<file path="config.mk">
export PLATFORM = ihp-sg13g2
export DESIGN_NAME = spi_job_master
export DESIGN_NICKNAME = d
export VERILOG_FILES = /design/src/rtl/spi_link_pkg.sv /design/src/rtl/spi_half_period_timer.sv /design/src/rtl/spi_job_master.sv
export SDC_FILE = /design/constraint.sdc
export NUM_CORES = 2
export LEC_CHECK = 0
export BUFFER_PORTS_ARGS = -buffer_cell sg13g2_buf_2
export CORE_MARGIN = 25
export CORE_UTILIZATION = 57
export CTS_CLUSTER_SIZE = 7
export DETAILED_ROUTE_END_ITERATION = 12
export PLACE_DENSITY_LB_ADDON = 0.3
export SLEW_MARGIN = 20
export SYNTH_ARGS = -nofsm -noshare
export SYNTH_HDL_FRONTEND = slang
export SYNTH_SLANG_ARGS = --single-unit
</file>
<file path="constraint.sdc">
create_clock -name clk -period 1.9 [get_ports clk]
set_input_delay 0.285 -clock clk [delete_from_list [all_inputs] [get_ports clk]]
set_output_delay 0.285 -clock clk [all_outputs]
set_load 0.02 [all_outputs]
</file>
<file path="src/rtl/spi_link_pkg.sv">
// Shared definitions for the host-side SPI job link: job geometry, the slave's
// fixed acknowledge byte and the master FSM state encoding.
package spi_link_pkg;

  localparam int MIDSTATE_BITS = 256;
  localparam int BLOCK_BITS    = 512;
  localparam int JOB_BITS      = MIDSTATE_BITS + BLOCK_BITS;

  localparam logic [7:0] ACK_EXPECTED = 8'hA2;

  typedef enum logic [2:0] {
    ST_IDLE,
    ST_SETUP,
    ST_SCK_HI,
    ST_SCK_LO,
    ST_HOLD,
    ST_GAP
  } spi_master_state_t;

endpackage

</file>
<file path="src/rtl/spi_half_period_timer.sv">
// Loadable down-counter: after a load, expire_o rises on the CLK_DIV-th cycle
// and stays high until the next load.
module spi_half_period_timer #(
  parameter int CLK_DIV = 4
) (
  input  logic clk,
  input  logic rst,
  input  logic load_i,
  output logic expire_o
);

  localparam int CW = $clog2(CLK_DIV + 1);
  localparam logic [CW-1:0] RELOAD = CW'(CLK_DIV - 1);

  logic [CW-1:0] cnt_q, cnt_d;

  always_comb begin
    cnt_d = cnt_q;
    if (load_i) begin
      cnt_d = RELOAD;
    end else if (cnt_q != '0) begin
      cnt_d = cnt_q - CW'(1);
    end
  end

  always_ff @(posedge clk or posedge rst) begin
    if (rst) begin
      cnt_q <= RELOAD;
    end else begin
      cnt_q <= cnt_d;
    end
  end

  assign expire_o = (cnt_q == '0);

endmodule

</file>
<file path="src/rtl/spi_job_master.sv">
// SPI mode-0 master: shifts a job payload out index 0 first and captures the
// slave's leading acknowledge bits. Define SPI_JOB_MASTER_ACK_CHECK_EN for ack_err.
module spi_job_master
  import spi_link_pkg::*;
#(
  parameter int PAYLOAD_BITS = JOB_BITS,
  parameter int CLK_DIV      = 4,
  parameter int ACK_BITS     = 8
) (
  input  logic                    clk,
  input  logic                    rst,
  input  logic                    start,
  input  logic [0:PAYLOAD_BITS-1] payload,
  output logic                    busy,
  output logic                    done,
  output logic                    cs_n,
  output logic                    sclk,
  output logic                    mosi,
  input  logic                    miso,
  output logic [0:ACK_BITS-1]     ack_word,
  output logic                    ack_err
);

  localparam int BW = $clog2(PAYLOAD_BITS);
  localparam logic [BW-1:0] LAST_BIT = BW'(PAYLOAD_BITS - 1);
  localparam logic [BW:0]   ACK_LIM  = (BW + 1)'(ACK_BITS);

  spi_master_state_t state_q, state_d;

  logic                    ent_q;
  logic                    tmr_load, tmr_exp;
  logic                    accept, hi_to_lo, ack_sample;
  logic [BW-1:0]           bit_q, bit_d;
  logic                    last_q, last_d;
  logic [0:PAYLOAD_BITS-1] sh_q, sh_d;
  logic [0:ACK_BITS-1]     ack_q, ack_d;

  // Every state change restarts the half-period count.
  assign tmr_load   = (state_d != state_q);
  assign accept     = (state_q == ST_IDLE) && start;
  assign hi_to_lo   = (state_q == ST_SCK_HI) && (state_d == ST_SCK_LO);
  assign ack_sample = (state_q == ST_SCK_HI) && ent_q && ({1'b0, bit_q} < ACK_LIM);

  spi_half_period_timer #(
    .CLK_DIV (CLK_DIV)
  ) u_timer (
    .clk      (clk),
    .rst      (rst),
    .load_i   (tmr_load),
    .expire_o (tmr_exp)
  );

  always_ff @(posedge clk or posedge rst) begin
    if (rst) begin
      state_q <= ST_IDLE;
      ent_q   <= 1'b0;
    end else begin
      state_q <= state_d;
      ent_q   <= tmr_load;
    end
  end

  always_comb begin
    state_d = state_q;
    case (state_q)
      ST_IDLE:   if (start)   state_d = ST_SETUP;
      ST_SETUP:  if (tmr_exp) state_d = ST_SCK_HI;
      ST_SCK_HI: if (tmr_exp) state_d = ST_SCK_LO;
      ST_SCK_LO: if (tmr_exp) state_d = last_q ? ST_HOLD : ST_SCK_HI;
      ST_HOLD:   if (tmr_exp) state_d = ST_GAP;
      ST_GAP:    if (tmr_exp) state_d = ST_IDLE;
      default:                state_d = ST_IDLE;
    endcase
  end

  always_comb begin
    busy = 1'b1;
    done = 1'b0;
    cs_n = 1'b0;
    sclk = 1'b0;
    mosi = sh_q[0];
    case (state_q)
      ST_IDLE: begin
        busy = 1'b0;
        cs_n = 1'b1;
        mosi = 1'b0;
      end
      ST_SCK_HI: sclk = 1'b1;
      ST_GAP: begin
        cs_n = 1'b1;
        mosi = 1'b0;
        done = ent_q;
      end
      default: ;
    endcase
  end

  // The next bit is presented on the falling-edge transition itself, so mosi is
  // stable for the whole low half-period before the following rise.
  always_comb begin
    bit_d  = bit_q;
    last_d = last_q;
    sh_d   = sh_q;
    ack_d  = ack_q;
    if (accept) begin
      bit_d  = '0;
      last_d = 1'b0;
      sh_d   = payload;
      ack_d  = '0;
    end
    if (ack_sample) begin
      ack_d = {ack_q[1:ACK_BITS-1], miso};
    end
    if (hi_to_lo) begin
      if (bit_q == LAST_BIT) begin
        last_d = 1'b1;
      end else begin
        bit_d = bit_q + BW'(1);
        sh_d  = {sh_q[1:PAYLOAD_BITS-1], 1'b0};
      end
    end
  end

  always_ff @(posedge clk or posedge rst) begin
    if (rst) begin
      bit_q  <= '0;
      last_q <= 1'b0;
      ack_q  <= '0;
    end else begin
      bit_q  <= bit_d;
      last_q <= last_d;
      ack_q  <= ack_d;
    end
  end

  always_ff @(posedge clk) begin
    sh_q <= sh_d;
  end

  assign ack_word = ack_q;

`ifdef SPI_JOB_MASTER_ACK_CHECK_EN
  localparam logic [0:ACK_BITS-1] ACK_REF = ACK_BITS'(ACK_EXPECTED);

  logic err_q, err_d;

  // Verdict is taken as the frame closes and held until the next accepted job.
  always_comb begin
    err_d = err_q;
    if (accept) begin
      err_d = 1'b0;
    end else if ((state_q == ST_HOLD) && (state_d == ST_GAP)) begin
      err_d = (ack_q != ACK_REF);
    end
  end

  always_ff @(posedge clk or posedge rst) begin
    if (rst) begin
      err_q <= 1'b0;
    end else begin
      err_q <= err_d;
    end
  end

  assign ack_err = err_q;
`else
  assign ack_err = 1'b0;
`endif

endmodule

</file>
==> summary.txt <==
Finish
  – NumNets Final: approximately 5300
  – Commonest cells after routing, fill and taps aside: mux2_1, buf_2, dfrbpq_1
  – Final core utilization: ~72%
  – ANT cells: 0
  – Post-route cell area: 91800 sq um
  – Fraction of layout cells with a size suffix above 1: 24.3%
  – Synthesis-to-layout area growth: 26.0%
  – Commonest non-fill, non-tap cell in the layout: mux2_1

Worst setup path
  – Crit path largest cell delay: 0.24 ns
  – R2r setup slk: 0.21 ns
  – CP arrival: 1.96 ns
  – Startpoint types: register
  – Setup CP Type: reg -> reg
  – Crit Path Max Fanout: 8
  – CP dominant cell by count: buf_1
  – CP required: 2.17 ns
  – Crit-path cells: nand4_1, nor4_2, nand2b_2, buf_1, buf_2, buf_1, mux2_1
  – CP Capture Type: register
  – Slowest library cell on the worst path: dfrbpq_1

Routing
  – # DRC: 0
  – Initial DRT Pass Iterations: 4
  – Post-Route WL: 149000 um
  – Antenna viol nets, final: 0
  – Avg WL per Cell: 33.2 um
  – Via density per instance: 5.41
  – Initial drt markers: ~1100
  – Via count: 24300

Synth
  – Compound-Gate Fraction of Synth Area: 0.445%
  – Largest family of logic cells by synthesized area: multiplexers
  – Seq/Total Area, Yosys: 53.4%
  – Warnings from Yosys: 1
  – Top_reg_cell synth: dfrbpq_1
  – Post-synthesis cell count: approximately 2700
  – XOR/XNOR Fraction of Synth Area: 0%
  – Mapped cell area: around 73000 sq um
  – Simple-Gate Fraction of Synth Area: 0.901%
  – Mean post-synth cell area: 27.5 sq um
  – Multiplexer area fraction after synthesis: ~38%
  – #FFs+latches synth: 794
  – Distinct cells, synth: 31

Clock network
  – H-tree Lvls: 5
  – CTS Sinks: 794
  – Reg clk slew, reported paths: around 0.02 ns
  – Num CTS Buffers: 163
  – Clock Tree Root: buf_16
  – Setup Buffers After CTS: 0
  – CTS tree: built
  – Skew-Pair Late Insertion Delay: 0.40 ns
  – CTS max path bufs: 4

Pwr
  – P per Cell Area: 466 nW/um^2
  – Leak: 2960 nW
  – Worst VDD drop: 7.87 mV

Global routing
  – Vias in the first global route: 27100
  – Total gr overflow: 0
  – Global-route wire length before repair: 213000 um
  – GRT Total Usage: 11.3%
  – Largest net degree at the start of global routing: 17
  – Initial antenna violation count: 0

Floorplan
  – Core Region: approximately 130000 sq um
  – Die area: 166000 sq um
  – Core Rows: 94
  – Die W: 408 um
  – Tap Count: 0
  – IO Count: 786
  – Die H: 408 um
  – Initial core utilization: a little under three fifths

Outcome
  – Status: finished, violations left
  – Failing checks: max-fanout violations

STA
  – Number of max-slew violations in the final report: 0
  – Setup total negative slack: 0 ns
  – Max Fclk: 592 MHz
  – Max-fanout violation count: 1
  – Clock Skews: 0.00932 ns
  – Clock period minus final worst setup slack: roughly 1.7 ns
  – Final hold violations: 0
  – Slew headroom: 88.5%
  – RSZ-0062 raised after global routing: false
  – Final setup viols: 0
  – Final worst-path cycle share: 88.9%
  – Fin worst setup slack: approximately 0.21 ns
  – Worst-Margin Slew: 0.289 ns

Placement
  – Dpl hpwl: 121000 um
  – Gp weighted congestion: 0.631
  – Placed cell area: 83700 sq um
  – Setup WS pre-CTS: 0.224 ns
  – I/O Buffers: 784

Job
  – Max-cap viol count: 0

Worst hold path
  – Min-Delay Path Class: in -> reg
metrics by stage:
| stage | power, mW | std cells | hold slack (ns) |
|---|---|---|---|
| 2_1_floorplan | 23.0 | 3417 | 0.267 |
| 3_3_place_gp | 23.7 | 4318 | 0.282 |
| 3_5_place_dp | 23.7 | 4320 | 0.289 |
| 4_1_cts | 42.9 | 4499 | 0.0149 |
| 5_1_grt | 43.7 | 4499 | 0.0233 |
| 6_report | 42.8 | 4499 | 0.0831 |
flip-flops by register name, indices dropped and copies added, names as in the netlist:
signal,flops
ack_word,8
u_timer.cnt_q,3
bit_q,10
state_q,3
sh_q,768
ent_q,1
last_q,1
cells by family (layout without fill, tap and decap cells):
kind of cell	count (synthesis)	count (layout)
flops	794	794
other cells	2	769
mux	1543	1543
buf+inv	211	1293
compound gates	32	32
simple gates	68	68
worst max-delay path: cells and delay by family, from the launching register on:
family                 cells  cell delay, ns
AND/OR/NAND/NOR            3            0.54
flip-flops                 1            0.24
buffers and inverters      3            0.58
multiplexers               1            0.21
report_power, final:
part | internal, mW | switching [mW]
Clock | 13.5 | 5.74
Sequential | 22.6 | 0.00255
Combinational | 0.407 | 0.476
area by class of cell:
class | instances | area, sq um
Tie cell | 769 | 5580
Clock inverter | 1 | 10.9
Inverter | 11 | 59.9
Fill cell | 5047 | 34900
Sequential cell | 794 | 38900
Multi-Input combinational cell | 1643 | 29000
Timing Repair Buffer | 1104 | 10200
Clock buffer | 177 | 8030
cell usage after synthesis (4+ instances only):
| library cell | count | area share [%] |
|---|---|---|
| nand2_1 | 12 | 0.12 |
| a22oi_1 | 6 | 0.089 |
| nor2_1 | 11 | 0.11 |
| nor4_1 | 5 | 0.075 |
| dfrbpq_1 | 794 | 53 |
| inv_1 | 11 | 0.082 |
| buf_1 | 9 | 0.090 |
| nand4_1 | 4 | 0.060 |
| mux2_1 | 1543 | 38 |
| a21oi_1 | 8 | 0.10 |
| o21ai_1 | 13 | 0.16 |
| buf_8 | 57 | 1.8 |
| nor3_1 | 4 | 0.050 |
| buf_4 | 28 | 0.56 |
| buf_2 | 47 | 0.59 |
| buf_16 | 59 | 3.7 |
| and2_1 | 12 | 0.15 |
| nand3_1 | 4 | 0.050 |
path summary, 6_finish.rpt:
kind,start,end,cells after the start
max,bit_q[4],sh_q[98],7
min,payload[767],sh_q[767],3
max reg2reg,bit_q[4],sh_q[98],7
min reg2reg,u_timer.cnt_q[2],u_timer.cnt_q[2],2
max in group asynchronous,rst,u_timer.cnt_q[2],3
min in group asynchronous,rst,bit_q[9],2
metal layers:
metal	track usage (%)	wire length, um	vias up
Metal4	0.147	2300	0
Metal2	26.7	77600	10800
Metal1	-	-	13200
Metal3	19.2	69400	283
Metal5	0	0	-
repair_timing:
action / 4_1_cts / 5_1_grt
hold endpoints to repair: 1 / 0
hold buffers: 1 / 0
gates resized for setup: 0 / 0
(Power assumes the default switching activity.)
